File: src/rtl/rca_accuracy_ctrl_pkg.sv
// Ladder definitions shared by the accuracy controller: level/mode types and the
// level-to-adder-mode map (level 0 is exact, higher levels are more aggressive).
package rca_accuracy_ctrl_pkg;

    localparam int SUM_W = 17;

    typedef logic [1:0] level_t;

    typedef enum logic [1:0] {
        MODE_EXACT = 2'b00,
        MODE_LIGHT = 2'b10,
        MODE_MED   = 2'b11,
        MODE_AGGR  = 2'b01
    } mode_e;

    localparam mode_e LEVEL_TO_MODE [4] = '{MODE_EXACT, MODE_LIGHT, MODE_MED, MODE_AGGR};

    function automatic mode_e level_to_mode(input level_t lvl);
        return LEVEL_TO_MODE[lvl];
    endfunction

endpackage

File: src/rtl/rca_accuracy_ctrl_if.sv
// Operand/result stream of the accuracy controller. The master side issues
// operands and consumes results; the controller is the slave.
interface rca_accuracy_ctrl_if;
    logic        in_valid;
    logic        in_ready;
    logic [15:0] in_a;
    logic [15:0] in_b;
    logic        in_cin;
    logic        out_valid;
    logic        out_ready;
    logic [16:0] out_sum;
    logic [16:0] out_err;

    modport master (
        output in_valid, in_a, in_b, in_cin, out_ready,
        input  in_ready, out_valid, out_sum, out_err
    );

    modport slave (
        input  in_valid, in_a, in_b, in_cin, out_ready,
        output in_ready, out_valid, out_sum, out_err
    );
endinterface

File: src/rtl/rca_err_window.sv
// Windowed error accumulator and adaptive ladder level for rca_accuracy_ctrl.
// RCA_CTRL_STATS_EN adds a saturating count of adaptive level changes.
module rca_err_window
    import rca_accuracy_ctrl_pkg::*;
#(
    parameter  int WINDOW    = 16,
    parameter  int HI_THRESH = 64,
    parameter  int LO_THRESH = 8,
    parameter  int MAX_LEVEL = 3,
    localparam int ACC_W     = SUM_W + $clog2(WINDOW)
) (
    input  logic             clk,
    input  logic             rst,
    input  logic             acc_en,
    input  logic             force_en,
    input  logic [SUM_W-1:0] err,
    output level_t           level,
    output logic             window_done,
    output logic [ACC_W-1:0] last_window_err
`ifdef RCA_CTRL_STATS_EN
    ,
    output logic [15:0]      stat_level_changes
`endif
);

    localparam int               CNT_W    = $clog2(WINDOW);
    localparam logic [CNT_W-1:0] CNT_LAST = CNT_W'(WINDOW - 1);
    localparam logic [ACC_W-1:0] HI_T     = ACC_W'(HI_THRESH);
    localparam logic [ACC_W-1:0] LO_T     = ACC_W'(LO_THRESH);
    localparam level_t           MAX_L    = level_t'(MAX_LEVEL);

    logic [CNT_W-1:0] cnt_q, cnt_d;
    logic [ACC_W-1:0] acc_q, acc_d, acc_sum;
    logic [ACC_W-1:0] last_q, last_d;
    level_t           level_q, level_d;
    logic             done_q, done_d;

    function automatic logic [ACC_W-1:0] sat_add(input logic [ACC_W-1:0] a,
                                                 input logic [SUM_W-1:0] b);
        logic [ACC_W:0] s;
        s = {1'b0, a} + {{(ACC_W + 1 - SUM_W){1'b0}}, b};
        return s[ACC_W] ? '1 : s[ACC_W-1:0];
    endfunction

    always_comb begin
        acc_sum = sat_add(acc_q, err);
        cnt_d   = cnt_q;
        acc_d   = acc_q;
        last_d  = last_q;
        level_d = level_q;
        done_d  = 1'b0;
        // Forcing parks the window empty and freezes the adaptive level.
        if (force_en) begin
            cnt_d = '0;
            acc_d = '0;
        end else if (acc_en) begin
            if (cnt_q == CNT_LAST) begin
                cnt_d  = '0;
                acc_d  = '0;
                last_d = acc_sum;
                done_d = 1'b1;
                if (acc_sum > HI_T && level_q != 2'd0) begin
                    level_d = level_q - 2'd1;
                end else if (acc_sum < LO_T && level_q < MAX_L) begin
                    level_d = level_q + 2'd1;
                end
            end else begin
                cnt_d = cnt_q + CNT_W'(1);
                acc_d = acc_sum;
            end
        end
    end

    always_ff @(posedge clk or posedge rst) begin
        if (rst) begin
            cnt_q   <= '0;
            acc_q   <= '0;
            last_q  <= '0;
            level_q <= '0;
            done_q  <= 1'b0;
        end else begin
            cnt_q   <= cnt_d;
            acc_q   <= acc_d;
            last_q  <= last_d;
            level_q <= level_d;
            done_q  <= done_d;
        end
    end

    assign level           = level_q;
    assign window_done     = done_q;
    assign last_window_err = last_q;

`ifdef RCA_CTRL_STATS_EN
    logic [15:0] chg_cnt_q, chg_cnt_d;

    always_comb begin
        chg_cnt_d = chg_cnt_q;
        if (level_d != level_q && chg_cnt_q != 16'hFFFF) begin
            chg_cnt_d = chg_cnt_q + 16'd1;
        end
    end

    always_ff @(posedge clk or posedge rst) begin
        if (rst) begin
            chg_cnt_q <= '0;
        end else begin
            chg_cnt_q <= chg_cnt_d;
        end
    end

    assign stat_level_changes = chg_cnt_q;
`endif

endmodule

File: src/rtl/rca_accuracy_ctrl.sv
// Adaptive accuracy controller for a 16-bit dynamic-mode approximate ripple-carry adder.
// Define RCA_CTRL_STATS_EN to add the stat_ops / stat_level_changes counters.
module rca_accuracy_ctrl
    import rca_accuracy_ctrl_pkg::*;
#(
    parameter  int WINDOW    = 16,
    parameter  int HI_THRESH = 64,
    parameter  int LO_THRESH = 8,
    parameter  int MAX_LEVEL = 3,
    localparam int ACC_W     = SUM_W + $clog2(WINDOW)
) (
    input  logic             clk,
    input  logic             rst,
    rca_accuracy_ctrl_if.slave bus,
    output logic [15:0]      adder_a,
    output logic [15:0]      adder_b,
    output logic             adder_cin,
    output logic [1:0]       adder_mode,
    input  logic [15:0]      adder_sum,
    input  logic             adder_cout,
    input  logic             cfg_force_en,
    input  level_t           cfg_force_level,
    output level_t           level,
    output logic             window_done,
    output logic [ACC_W-1:0] last_window_err
`ifdef RCA_CTRL_STATS_EN
    ,
    output logic [31:0]      stat_ops,
    output logic [15:0]      stat_level_changes
`endif
);

    localparam level_t MAX_L = level_t'(MAX_LEVEL);

    level_t           adapt_level;
    level_t           force_level;
    logic             accept;
    logic [SUM_W-1:0] approx_sum;
    logic [SUM_W-1:0] exact_sum;
    logic [SUM_W-1:0] err;

    logic             out_valid_q, out_valid_d;
    logic [SUM_W-1:0] out_sum_q, out_sum_d;
    logic [SUM_W-1:0] out_err_q, out_err_d;

    function automatic logic [SUM_W-1:0] abs_diff(input logic [SUM_W-1:0] x,
                                                  input logic [SUM_W-1:0] y);
        logic signed [SUM_W:0] d;
        d = $signed({1'b0, x}) - $signed({1'b0, y});
        return d[SUM_W] ? SUM_W'(-d) : SUM_W'(d);
    endfunction

    // A forced level beyond the ladder ceiling is clamped, never rejected.
    assign force_level = (int'(cfg_force_level) > MAX_LEVEL) ? MAX_L : cfg_force_level;
    assign level       = cfg_force_en ? force_level : adapt_level;
    assign adder_mode  = level_to_mode(level);
    assign adder_a     = bus.in_a;
    assign adder_b     = bus.in_b;
    assign adder_cin   = bus.in_cin;

    assign bus.in_ready = !out_valid_q || bus.out_ready;
    assign accept       = bus.in_valid && bus.in_ready;

    assign approx_sum = {adder_cout, adder_sum};
    assign exact_sum  = {1'b0, bus.in_a} + {1'b0, bus.in_b} + {16'd0, bus.in_cin};
    assign err        = abs_diff(exact_sum, approx_sum);

    always_comb begin
        out_valid_d = out_valid_q;
        out_sum_d   = out_sum_q;
        out_err_d   = out_err_q;
        if (accept) begin
            out_valid_d = 1'b1;
            out_sum_d   = approx_sum;
            out_err_d   = err;
        end else if (bus.out_ready) begin
            out_valid_d = 1'b0;
        end
    end

    always_ff @(posedge clk or posedge rst) begin
        if (rst) begin
            out_valid_q <= 1'b0;
            out_sum_q   <= '0;
            out_err_q   <= '0;
        end else begin
            out_valid_q <= out_valid_d;
            out_sum_q   <= out_sum_d;
            out_err_q   <= out_err_d;
        end
    end

    assign bus.out_valid = out_valid_q;
    assign bus.out_sum   = out_sum_q;
    assign bus.out_err   = out_err_q;

    rca_err_window #(
        .WINDOW    (WINDOW),
        .HI_THRESH (HI_THRESH),
        .LO_THRESH (LO_THRESH),
        .MAX_LEVEL (MAX_LEVEL)
    ) u_err_window (
        .clk             (clk),
        .rst             (rst),
        .acc_en          (accept),
        .force_en        (cfg_force_en),
        .err             (err),
        .level           (adapt_level),
        .window_done     (window_done),
        .last_window_err (last_window_err)
`ifdef RCA_CTRL_STATS_EN
        ,
        .stat_level_changes (stat_level_changes)
`endif
    );

`ifdef RCA_CTRL_STATS_EN
    logic [31:0] ops_q, ops_d;

    assign ops_d = accept ? ops_q + 32'd1 : ops_q;

    always_ff @(posedge clk or posedge rst) begin
        if (rst) begin
            ops_q <= '0;
        end else begin
            ops_q <= ops_d;
        end
    end

    assign stat_ops = ops_q;
`endif

endmodule

File: src/flat_wrapper.sv
// flat-port wrapper written by rule: the top's interface ports become plain ports
module rca_accuracy_ctrl_flat import rca_accuracy_ctrl_pkg::*;
#(
    parameter  int WINDOW    = 16,
    parameter  int HI_THRESH = 64,
    parameter  int LO_THRESH = 8,
    parameter  int MAX_LEVEL = 3,
    localparam int ACC_W     = SUM_W + $clog2(WINDOW)
)
  (clk, rst, adder_a, adder_b, adder_cin, adder_mode, adder_sum, adder_cout, cfg_force_en, cfg_force_level, level, window_done, last_window_err, bus_in_valid, bus_in_a, bus_in_b, bus_in_cin, bus_out_ready, bus_in_ready, bus_out_valid, bus_out_sum, bus_out_err);
  rca_accuracy_ctrl_if bus_i ();
  input  logic clk;
  input  logic rst;
  output logic [15:0] adder_a;
  output logic [15:0] adder_b;
  output logic adder_cin;
  output logic [1:0] adder_mode;
  input  logic [15:0] adder_sum;
  input  logic adder_cout;
  input  logic cfg_force_en;
  input  level_t cfg_force_level;
  output level_t level;
  output logic window_done;
  output logic [ACC_W-1:0] last_window_err;
  input wire logic [$bits(bus_i.in_valid)-1:0] bus_in_valid;
  input wire logic [$bits(bus_i.in_a)-1:0] bus_in_a;
  input wire logic [$bits(bus_i.in_b)-1:0] bus_in_b;
  input wire logic [$bits(bus_i.in_cin)-1:0] bus_in_cin;
  input wire logic [$bits(bus_i.out_ready)-1:0] bus_out_ready;
  output wire logic [$bits(bus_i.in_ready)-1:0] bus_in_ready;
  output wire logic [$bits(bus_i.out_valid)-1:0] bus_out_valid;
  output wire logic [$bits(bus_i.out_sum)-1:0] bus_out_sum;
  output wire logic [$bits(bus_i.out_err)-1:0] bus_out_err;
  assign bus_i.in_valid = bus_in_valid;
  assign bus_i.in_a = bus_in_a;
  assign bus_i.in_b = bus_in_b;
  assign bus_i.in_cin = bus_in_cin;
  assign bus_i.out_ready = bus_out_ready;
  assign bus_in_ready = bus_i.in_ready;
  assign bus_out_valid = bus_i.out_valid;
  assign bus_out_sum = bus_i.out_sum;
  assign bus_out_err = bus_i.out_err;
  rca_accuracy_ctrl #(.WINDOW(WINDOW), .HI_THRESH(HI_THRESH), .LO_THRESH(LO_THRESH), .MAX_LEVEL(MAX_LEVEL)) u_core (.clk(clk), .rst(rst), .bus(bus_i), .adder_a(adder_a), .adder_b(adder_b), .adder_cin(adder_cin), .adder_mode(adder_mode), .adder_sum(adder_sum), .adder_cout(adder_cout), .cfg_force_en(cfg_force_en), .cfg_force_level(cfg_force_level), .level(level), .window_done(window_done), .last_window_err(last_window_err));
endmodule
File: config.mk
export PLATFORM = ihp-sg13g2
export DESIGN_NAME = rca_accuracy_ctrl_flat
export DESIGN_NICKNAME = d
export VERILOG_FILES = /design/src/rtl/rca_accuracy_ctrl_pkg.sv /design/src/rtl/rca_accuracy_ctrl_if.sv /design/src/rtl/rca_err_window.sv /design/src/rtl/rca_accuracy_ctrl.sv /design/src/flat_wrapper.sv
export SDC_FILE = /design/constraint.sdc
export NUM_CORES = 1
export LEC_CHECK = 0
export ABC_AREA = 1
export BUFFER_PORTS_ARGS = -buffer_cell sg13g2_buf_2
export CORE_MARGIN = 20
export CORE_UTILIZATION = 45
export DETAILED_ROUTE_END_ITERATION = 10
export HOLD_SLACK_MARGIN = 0.15
export PLACE_DENSITY = 0.69
export SKIP_LAST_GASP = 1
export SYNTH_ARGS = -nofsm -noshare
export SYNTH_HDL_FRONTEND = slang
export SYNTH_SLANG_ARGS = --single-unit
File: constraint.sdc
create_clock -name clk -period 3.5 [get_ports clk]
set_input_delay 0 -clock clk [delete_from_list [all_inputs] [get_ports clk]]
set_output_delay 0 -clock clk [all_outputs]
set_load 0.02 [all_outputs]
==> results.toml, run 1 <==
[cts]
h-tree-depth = 4
cts_root_buffer = "buf_8"
cts.clk_slew.worst_paths_ns = 0.03
clockBufferDepth = 2
cts_tree = "built"
cts_made_buffers = 17
clock_latency_ns = 0.30
cts.sinks = 84

[layout]
antennaDiodeCount = 0
drive_above_1_share_pct = 23.8
area_delta_synth_final_pct = 27.7
final_common_cell = "buf_2"
finalCoreUtilization_pct = 59.7
final_cell_mix = "144 x buf_2, 129 x nand2_1, 89 x inv_1, 84 x nor2_1, 84 x dfrbpq_1"
fin_nets = 1061

[logic_synthesis]
syn_inst = 789
yosysWarningCount = 1
syn_nets = 846
ys_seq_area_share_pct = 39.2
ys_types = 26
avgSynthCellArea_um2 = 13.3
syn_area_um2 = 10500
ys_ff_latch = 84

[floorplan]
fp.dieH_um = 193
nWellTaps = 0
initial_core_util_pct = 46.7
ioPinCount = 152
rows = 39
dieArea_um2 = 37200
die_width_um = 193
core_um2 = 22500

[placement]
port_buffers = 151
place_ws_ns = -0.0924
hpwl_mm = 17.7
routabilityCongestion = 0.565

[worst_setup_path]
reg2reg_depth = 26
path_max_fanout = 7
cpMostUsedCell = "nand2_2"
crit_path_max_incr_delay_ns = 0.36
rrSetupSlack_ns = 1.19
crit_required_ns = 3.68
rr_endpoint = "u_core.u_err_window.level[0]$_DFFE_PP0P_"
rr_startpoint = "u_core.u_err_window.acc_q[0]$_DFFE_PP0P_"
crit_type = "primary input to register"
endpoint_kind = "register"
critPathLaunch = "adder_sum[10]"
worst_ep_arrival_time_ns = 3.59
slowest_stage = "dlygate4sd3_1"
cp-start-kind = "primary input"

[sta]
period_needed_ns = 3.41
hold_viol_final = 0
worst_slack_ns = 0.0876
tns_ns = 0
tightest_slew_ns = 0.445
setup_viol = 0
post-route-period-util_pct = 97.5
slew_viol_final = 0
grt_setup_unrepaired = "yes"
timing.fmax_mhz = 293
drv_fanout = 1
skew_ns = 0.0107
relSlewSlack_pct = 82.3

[hold_path]
min_from = "bus_in_b[1]"
hold_depth = 2
min_to = "adder_b[1]"
hp-class = "primary input to primary output"

[global_route]
use_metal2_pct = 20.9
grt_usage_pct = 8.01
antenna_found_initial = 0
grt_max_degree = 17
first_global_vias = 5471
grtUsagemetal3_pct = 12.1
grt_pass1_wl_mm = 34.3
grt_busiest_layer = "Metal2"
gr-total-overflow = 0
metal4_usage_pct = 0.0726

[route]
drt_first_pass_iters = 4
via_per_inst = 5.32
wl_per_cell_um = 21.9
vias = 5396
drt-initial-drc-count = 255
antenna_left = 0
wirelength_mm = 22.2
drc = 0

[run]
max-cap-violations = 0

[power]
leakage_nw = 654
p_per_area_nw_per_um2 = 342
vdd_ir_drop_max_mv = 5.81

[status]
status = "finished with violations"
violations = "fanout limit"
[metal layers]
metal | routed length [um] | share of wire, %
Metal4 | 366 | 1.6
Metal3 | 9060 | 41
Metal2 | 12800 | 58
Metal5 | 0 | 0
[cell usage after synthesis]
library cell / number / area, um2
inv_2: 4 / 29.0
nand3_1: 28 / 254
nand3b_1: 2 / 25.4
inv_1: 79 / 430
buf_8: 1 / 23.6
a21oi_1: 55 / 499
a21o_1: 2 / 25.4
nand2_1: 132 / 958
xor2_1: 18 / 261
nor3_1: 5 / 45.4
nor2_1: 89 / 646
mux2_1: 24 / 435
nand2_2: 43 / 468
nor2b_2: 1 / 12.7
a21oi_2: 1 / 14.5
buf_4: 2 / 29.0
nor2_2: 5 / 54.4
dfrbpq_1: 84 / 4120
nor2b_1: 25 / 227
or2_1: 3 / 27.2
xnor2_1: 59 / 856
nand2b_2: 1 / 14.5
o21ai_1: 51 / 463
nand2b_1: 27 / 245
buf_1: 47 / 341
nand4_1: 1 / 10.9
[how the worst max path moves through the flow]
stage,end,slack (ns),depth (start not counted)
after global placement,u_core.u_err_window.level[1]$_DFFE_PP0P_,0.02,44
after CTS,u_core.u_err_window.level[0]$_DFFE_PP0P_,0.02,42
after global routing,u_core.u_err_window.level[1]$_DFFE_PP0P_,-0.26,48
after detailed placement,u_core.u_err_window.level[0]$_DFFE_PP0P_,-0.09,45
after floorplan,u_core.u_err_window.level[1]$_DFFE_PP0P_,0.45,33
final,u_core.u_err_window.level[0]$_DFFE_PP0P_,0.09,44
[cell families (layout without fill, tap and decap cells)]
kind of cell / Yosys count / count (layout) / synth area share [%]
and+or+nand+nor: 362 / 362 / 28.4
xor gates and xnor gates: 77 / 77 / 10.6
muxes: 24 / 24 / 4.14
buffers and inverters: 133 / 358 / 8.11
AOI/OAI and AO/OA: 109 / 109 / 9.53
DFF: 84 / 84 / 39.2
[through the flow]
| step | instance area [um2] | power, mW | hold WS, ns | std cells |
|---|---|---|---|---|
| 2_1_floorplan | 10500 | 2.99 | 0.0914 | 789 |
| 3_3_place_gp | 11900 | 3.52 | 0.153 | 946 |
| 3_5_place_dp | 11900 | 3.53 | 0.154 | 946 |
| 4_1_cts | 13100 | 4.58 | 0.154 | 998 |
| 5_1_grt | 13400 | 4.90 | 0.153 | 1014 |
| 6_report | 13400 | 4.60 | 0.147 | 1014 |
[where the power goes]
| part | internal (mW) | switching [mW] | total (mW) |
|---|---|---|---|
| logic | 0.741 | 1.11 | 1.85 |
| registers | 1.66 | 0.0783 | 1.73 |
| clock network | 0.693 | 0.317 | 1.01 |
[layout make-up]
type | count | area [um2]
repair buffers | 246 | 2420
clock inverters | 12 | 65.3
fillers | 1246 | 9080
flip-flops and latches | 84 | 4120
clock buffers | 17 | 749
inverters | 83 | 466
multi-input cells | 572 | 5610
[flip-flops by register name (all words and copies together), names as in the netlist]
register,cells
u_core.u_err_window.cnt_q,4
u_core.bus.out_valid,1
u_core.u_err_window.last_window_err,21
u_core.u_err_window.window_done,1
u_core.u_err_window.acc_q,21
u_core.bus.out_err,17
u_core.u_err_window.level,2
u_core.bus.out_sum,17
[worst max-delay path: cells and delay by family]
| family | cells | cell delay, ns |
|---|---|---|
| AND/OR/NAND/NOR | 33 | 2.18 |
| XOR/XNOR | 4 | 0.59 |
| AO/OA/AOI/OAI | 2 | 0.14 |
| buffers and inverters | 5 | 0.66 |
[what timing repair did]
item | 4_1_cts | 5_1_grt
gates resized for setup | 0 | 32
hold buffers | 23 | 4
setup endpoints to repair | 0 | 30
hold endpoints to repair | 32 | 4
setup buffers | 0 | 16
No activity file was read; power rests on OpenSTA's default activity.
==> run 2, diff against run 1 <==
--- a/config.mk
+++ b/config.mk
@@ -8,10 +8,10 @@
 export ABC_AREA = 1
 export BUFFER_PORTS_ARGS = -buffer_cell sg13g2_buf_2
 export CORE_MARGIN = 20
-export CORE_UTILIZATION = 45
+export CORE_UTILIZATION = 40
+export CTS_BUF_LIST = sg13g2_buf_8 sg13g2_buf_16
 export DETAILED_ROUTE_END_ITERATION = 10
 export HOLD_SLACK_MARGIN = 0.15
-export PLACE_DENSITY = 0.69
 export SKIP_LAST_GASP = 1
 export SYNTH_ARGS = -nofsm -noshare
 export SYNTH_HDL_FRONTEND = slang
==> run 2 against run 1 <==
  * The run still ends with fanout limit unresolved
  * Critical path depth grew 2
  * Register-to-register slack better by 0.05 ns
  * Maximum frequency is 3.1% higher
  * Setup slack gained 0.10 ns
  * Clock-buffer cell count unchanged
  * Die area up 9.8%
  * Power decreased by 0.45%
  * Sequential power is essentially flat
  * Global-route usage down 1.0 points
  * Critical endpoint is now u_core.u_err_window.level[1]$_DFFE_PP0P_
==> results.toml, run 2 (same netlist as run 1, synthesis figures left out) <==
[status]
status = "finished with violations"
violations = "fanout limit"

[layout]
multi_input_area_um2 = 5630
area_delta_synth_final_pct = 28.0
antennaDiodeCount = 0
ff_latch_area_um2 = 4120
instances_no_fill = 1015
final_cell_mix = "144 x buf_2, 126 x nand2_1, 90 x inv_1, 84 x dfrbpq_1, 81 x nor2_1"
drive_above_1_share_pct = 24.0
fin_nets = 1062
fill_cells = 1505
final_common_cell = "buf_2"

[worst_setup_path]
crit_type = "primary input to register"
rr_endpoint = "u_core.u_err_window.level[1]$_DFFE_PP0P_"
rrSetupSlack_ns = 1.24
path_max_fanout = 7
worst_ep_arrival_time_ns = 3.49
crit_buf_inv = 2
endpoint_kind = "register"
cp-start-kind = "primary input"
cpMostUsedCell = "nand2_2"
crit_required_ns = 3.68
path_delay_family = "simple AND/OR/NAND/NOR gates"
crit_path_max_incr_delay_ns = 0.15
reg2reg_depth = 26
rr_startpoint = "u_core.u_err_window.acc_q[0]$_DFFE_PP0P_"
slowest_stage = "xnor2_1"

[sta]
drv_fanout = 1
hold_viol_final = 0
whs_ns = 0.150
post-route-period-util_pct = 94.6
grt_setup_unrepaired = "yes"
setup_viol = 0
slew_viol_final = 0
tns_ns = 0
skew_ns = 0.00569
tightest_slew_ns = 0.412
period_needed_ns = 3.31
timing.fmax_mhz = 302
relSlewSlack_pct = 83.6

[hold_path]
min_from = "bus_in_a[0]"
hp-class = "primary input to primary output"
hold_depth = 2
min_to = "adder_a[0]"

[route]
vias = 5272
wirelength_mm = 21.7
via_per_inst = 5.19
drt_first_pass_iters = 4
antenna_left = 0
metal4_wirelength_um = 173
drt-initial-drc-count = 173
dr_wl_metal3_mm = 11.0
wl_metal2_mm = 10.6
wl_per_cell_um = 21.4
drc = 0

[floorplan]
core_um2 = 25700
fp.dieH_um = 202
initial_core_util_pct = 40.9
dieArea_um2 = 40800
die_width_um = 202
nWellTaps = 0
ioPinCount = 152
rows = 42

[power]
p_clk_share_pct = 22.1
switching_power_mw = 1.49
p_seq_share_pct = 37.9
p_per_area_nw_per_um2 = 340
leakage_nw = 851
vdd_ir_drop_max_mv = 7.83
p_int_mw = 3.08
pwr-share-comb_pct = 40.0
switching_share_pct = 32.6

[placement]
routabilityCongestion = 0.614
hpwl_mm = 17.5
dp.cells = 940
port_buffers = 151

[cts]
cts.sinks = 84
clockBufferDepth = 2
cts_root_buffer = "buf_8"
cts_tree = "built"
cts_made_buffers = 17
clock_latency_ns = 0.30
h-tree-depth = 4
cts.clk_slew.worst_paths_ns = 0.03

[global_route]
grt_pass1_wl_mm = 33.1
first_global_vias = 5454
grt_usage_pct = 6.99
antenna_found_initial = 0
gr-total-overflow = 0
grt_max_degree = 17

[run]
max-cap-violations = 0
-- run 2: cell count changes in the layout (fill, tap and decap cells not counted), sizes merged --
cell,before,now
dlygate4sd3,23,24
dlygate4sd2,4,5
buf,236,235
-- run 2: area by class of cell --
cell class                 instances  area share (%)
timing repair buffer             247            18.0
clock buffer                      17            5.57
inverter                          83            3.48
sequential                        84            30.6
clock inverter                    12           0.485
multi-input combinational        572            41.8
-- run 2: through the flow --
step,utilization (%),setup slack [ns],power [mW],cell area (um2)
global placement,46.2,-0.0399,3.49,11900
finish,52.4,0.189,4.58,13500
detailed placement,46.2,-0.103,3.51,11900
CTS,50.8,0.0194,4.55,13000
floorplan,-,0.448,2.99,10500
global route,52.4,-0.144,4.88,13500
-- run 2: timing repair --
item | 4_1_cts | 5_1_grt
hold buffers | 23 | 6
setup endpoints to repair | 0 | 34
resized for setup | 0 | 38
setup buffers | 0 | 21
hold endpoints to repair | 33 | 6
-- run 2: power groups by stage --
stage / clock network (mW) / logic, mW / registers, mW
finish: 1.01 / 1.83 / 1.73
global route: 1.07 / 2.05 / 1.75
CTS: 1.03 / 1.78 / 1.74
detailed placement: 0 / 1.76 / 1.75
global placement: 0 / 1.74 / 1.74
floorplan: 0 / 1.15 / 1.84
-- run 2: layer usage --
metal,up-vias,global-route usage (%),part of all wire (%)
Metal1,2951,-,-
Metal2,2279,15.0,49
Metal3,42,13.1,51
Metal4,0,0,0.80
Metal5,-,0,0
-- run 2: worst max path at each step --
stage,cells past startpoint,from,slack (ns),end
finish,46,bus_in_b[0],0.19,u_core.u_err_window.level[1]$_DFFE_PP0P_
global route,45,bus_in_b[0],-0.14,u_core.u_err_window.level[1]$_DFFE_PP0P_
CTS,44,bus_in_cin,0.02,u_core.u_err_window.level[1]$_DFFE_PP0P_
detailed placement,46,bus_in_b[1],-0.10,u_core.u_err_window.level[1]$_DFFE_PP0P_
global placement,46,bus_in_b[1],-0.04,u_core.u_err_window.level[1]$_DFFE_PP0P_
floorplan,33,adder_sum[0],0.45,u_core.u_err_window.level[1]$_DFFE_PP0P_
==> run 3, diff against run 2 <==
--- a/config.mk
+++ b/config.mk
@@ -12,6 +12,7 @@
 export CTS_BUF_LIST = sg13g2_buf_8 sg13g2_buf_16
 export DETAILED_ROUTE_END_ITERATION = 10
 export HOLD_SLACK_MARGIN = 0.15
+export PLACE_DENSITY_LB_ADDON = 0.12
 export SKIP_LAST_GASP = 1
 export SYNTH_ARGS = -nofsm -noshare
 export SYNTH_HDL_FRONTEND = slang
==> run 3 against run 2 <==
  * The flow finishes with violations (fanout limit, setup timing)
  * Clock-buffer cell count did not move
  * Highest routed layer unchanged
  * Cell count is 5.2% higher
  * Design area up 2.6%
  * Non-clock buffer count up 53
  * Sequential share of layout area down 0.79 points
  * Register-to-register slack lost 0.06 ns
  * Largest cell class unchanged
  * Clock skew down 0.0013 ns
  * Combinational power increased by 2%
  * Core utilization increased by 1.4 points
  * Global-route usage rose by 0.35 points
  * Maximum frequency fell by 8.6%
==> results.toml, run 3 (same netlist as run 1, synthesis figures left out) <==
[status]
status = "finished with violations"
violations = "fanout limit, setup timing"

[sta]
post-route-period-util_pct = 104
relSlewSlack_pct = 89.4
setup_viol = 1
whs_ns = 0.144
grt_setup_unrepaired = "yes"
tightest_slew_ns = 0.267
slew_viol_final = 0
hold_viol_final = 0
worst_slack_ns = -0.124
skew_ns = 0.00435
drv_fanout = 1
timing.fmax_mhz = 276
period_needed_ns = 3.62

[floorplan]
dieArea_um2 = 40800
ioPinCount = 152
initial_core_util_pct = 40.9
core_um2 = 25700
rows = 42
fp.dieH_um = 202
nWellTaps = 0
die_width_um = 202

[placement]
routabilityCongestion = 0.613
hpwl_mm = 18.4
dp.cells = 946
port_buffers = 151

[worst_setup_path]
worst_ep_arrival_time_ns = 3.80
path_max_fanout = 3
endpoint_kind = "register"
crit_type = "primary input to register"
slowest_stage = "dlygate4sd3_1"
cp-start-kind = "primary input"
crit_path_max_incr_delay_ns = 0.40
cpMostUsedCell = "buf_1"
crit_required_ns = 3.68

[layout]
area_delta_synth_final_pct = 31.4
final_common_cell = "buf_2"
fin_nets = 1115
instances_no_fill = 1068
finalCoreUtilization_pct = 53.8
final_cell_mix = "144 x buf_2, 128 x nand2_1, 124 x buf_1, 91 x inv_1"
drive_above_1_share_pct = 22.3
antennaDiodeCount = 0

[power]
leakage_nw = 829
vdd_ir_drop_max_mv = 13.1
p_per_area_nw_per_um2 = 335

[cts]
cts_root_buffer = "buf_8"
cts_tree = "built"
cts_made_buffers = 17
clock_latency_ns = 0.30
cts.clk_slew.worst_paths_ns = 0.03
clockBufferDepth = 2
cts.sinks = 84
h-tree-depth = 4

[global_route]
grt_pass1_wl_mm = 34.9
first_global_vias = 5630
antenna_found_initial = 0
grt_max_degree = 17
grt_usage_pct = 7.33
gr-total-overflow = 0

[route]
drt_first_pass_iters = 4
drc = 0
via_per_inst = 5.31
wl_per_cell_um = 22.0
antenna_left = 0
wirelength_mm = 23.5
drt-initial-drc-count = 191
vias = 5669

[hold_path]
hp-class = "primary input to primary output"

[run]
max-cap-violations = 0
==> run 3: cell types whose count changed in the layout (fill, tap and decap cells not counted), moves of 2 or more <==
| cell | previous run | this run |
|---|---|---|
| buf_8 | 6 | 4 |
| nor2_2 | 13 | 10 |
| nand2_2 | 49 | 47 |
| nand2_1 | 126 | 128 |
| dlygate4sd3_1 | 24 | 22 |
| buf_1 | 68 | 124 |
| nor2_1 | 81 | 84 |
==> run 3: layer usage <==
metal	vias to the layer above	share of wire (%)	GRT usage, %	routed length [um]
Metal2	2501	50	16.9	11800
Metal1	3057	-	-	-
Metal4	0	2.9	0	680
Metal5	-	0	0	0
Metal3	111	47	12.8	11100
==> run 3: path summary, 6_finish.rpt <==
check	depth (start not counted)	start	end	slack (ns)
min	2	bus_in_b[2]	adder_b[2]	0.14
max reg2reg	25	u_core.u_err_window.acc_q[0]$_DFFE_PP0P_	u_core.u_err_window.level[1]$_DFFE_PP0P_	1.18
max	50	adder_sum[1]	u_core.bus.out_sum[1]$_DFFE_PP0P_	-0.12
max in group asynchronous	7	rst	u_core.u_err_window.acc_q[6]$_DFFE_PP0P_	2.08
min in group asynchronous	3	rst	u_core.u_err_window.acc_q[16]$_DFFE_PP0P_	0.46
min reg2reg	2	u_core.u_err_window.cnt_q[3]$_DFFE_PP0P_	u_core.u_err_window.cnt_q[3]$_DFFE_PP0P_	0.29
==> run 3: cell type report <==
type	count	area (um2)
Sequential cell	84	4120
Inverter	83	466
Multi-Input combinational cell	572	5620
Timing Repair Buffer	300	2800
Clock buffer	17	749
Clock inverter	12	65.3
Fill cell	1498	11900
==> run 3: worst max-delay path: cells and delay by family <==
| kind | cells | cell delay (ns) |
|---|---|---|
| buffers and inverters | 49 | 3.73 |
| AOI/OAI and AO/OA | 1 | 0.07 |
==> run 3: through the flow <==
step	worst slack (ns)	cell area, um2	total power [mW]	setup TNS, ns
after detailed placement	-0.121	11900	3.54	-0.238
final	-0.124	13800	4.62	-0.124
after global placement	-0.0283	11900	3.52	-0.0507
after global routing	-0.402	13800	4.93	-1.87
after floorplan	0.448	10500	2.99	0
after CTS	0.0205	13100	4.59	0
==> run 3: what timing repair did <==
item | CTS | global route
setup buffers | 0 | 70
resized for setup | 0 | 30
hold endpoints to repair | 32 | 4
hold buffers | 22 | 4
setup endpoints to repair | 0 | 33
==> run 3: where the power goes <==
part	switching [mW]	total, mW	internal [mW]
Combinational	1.12	1.87	0.748
Clock	0.325	1.02	0.694
Sequential	0.0813	1.74	1.66
Total	1.52	4.62	3.10
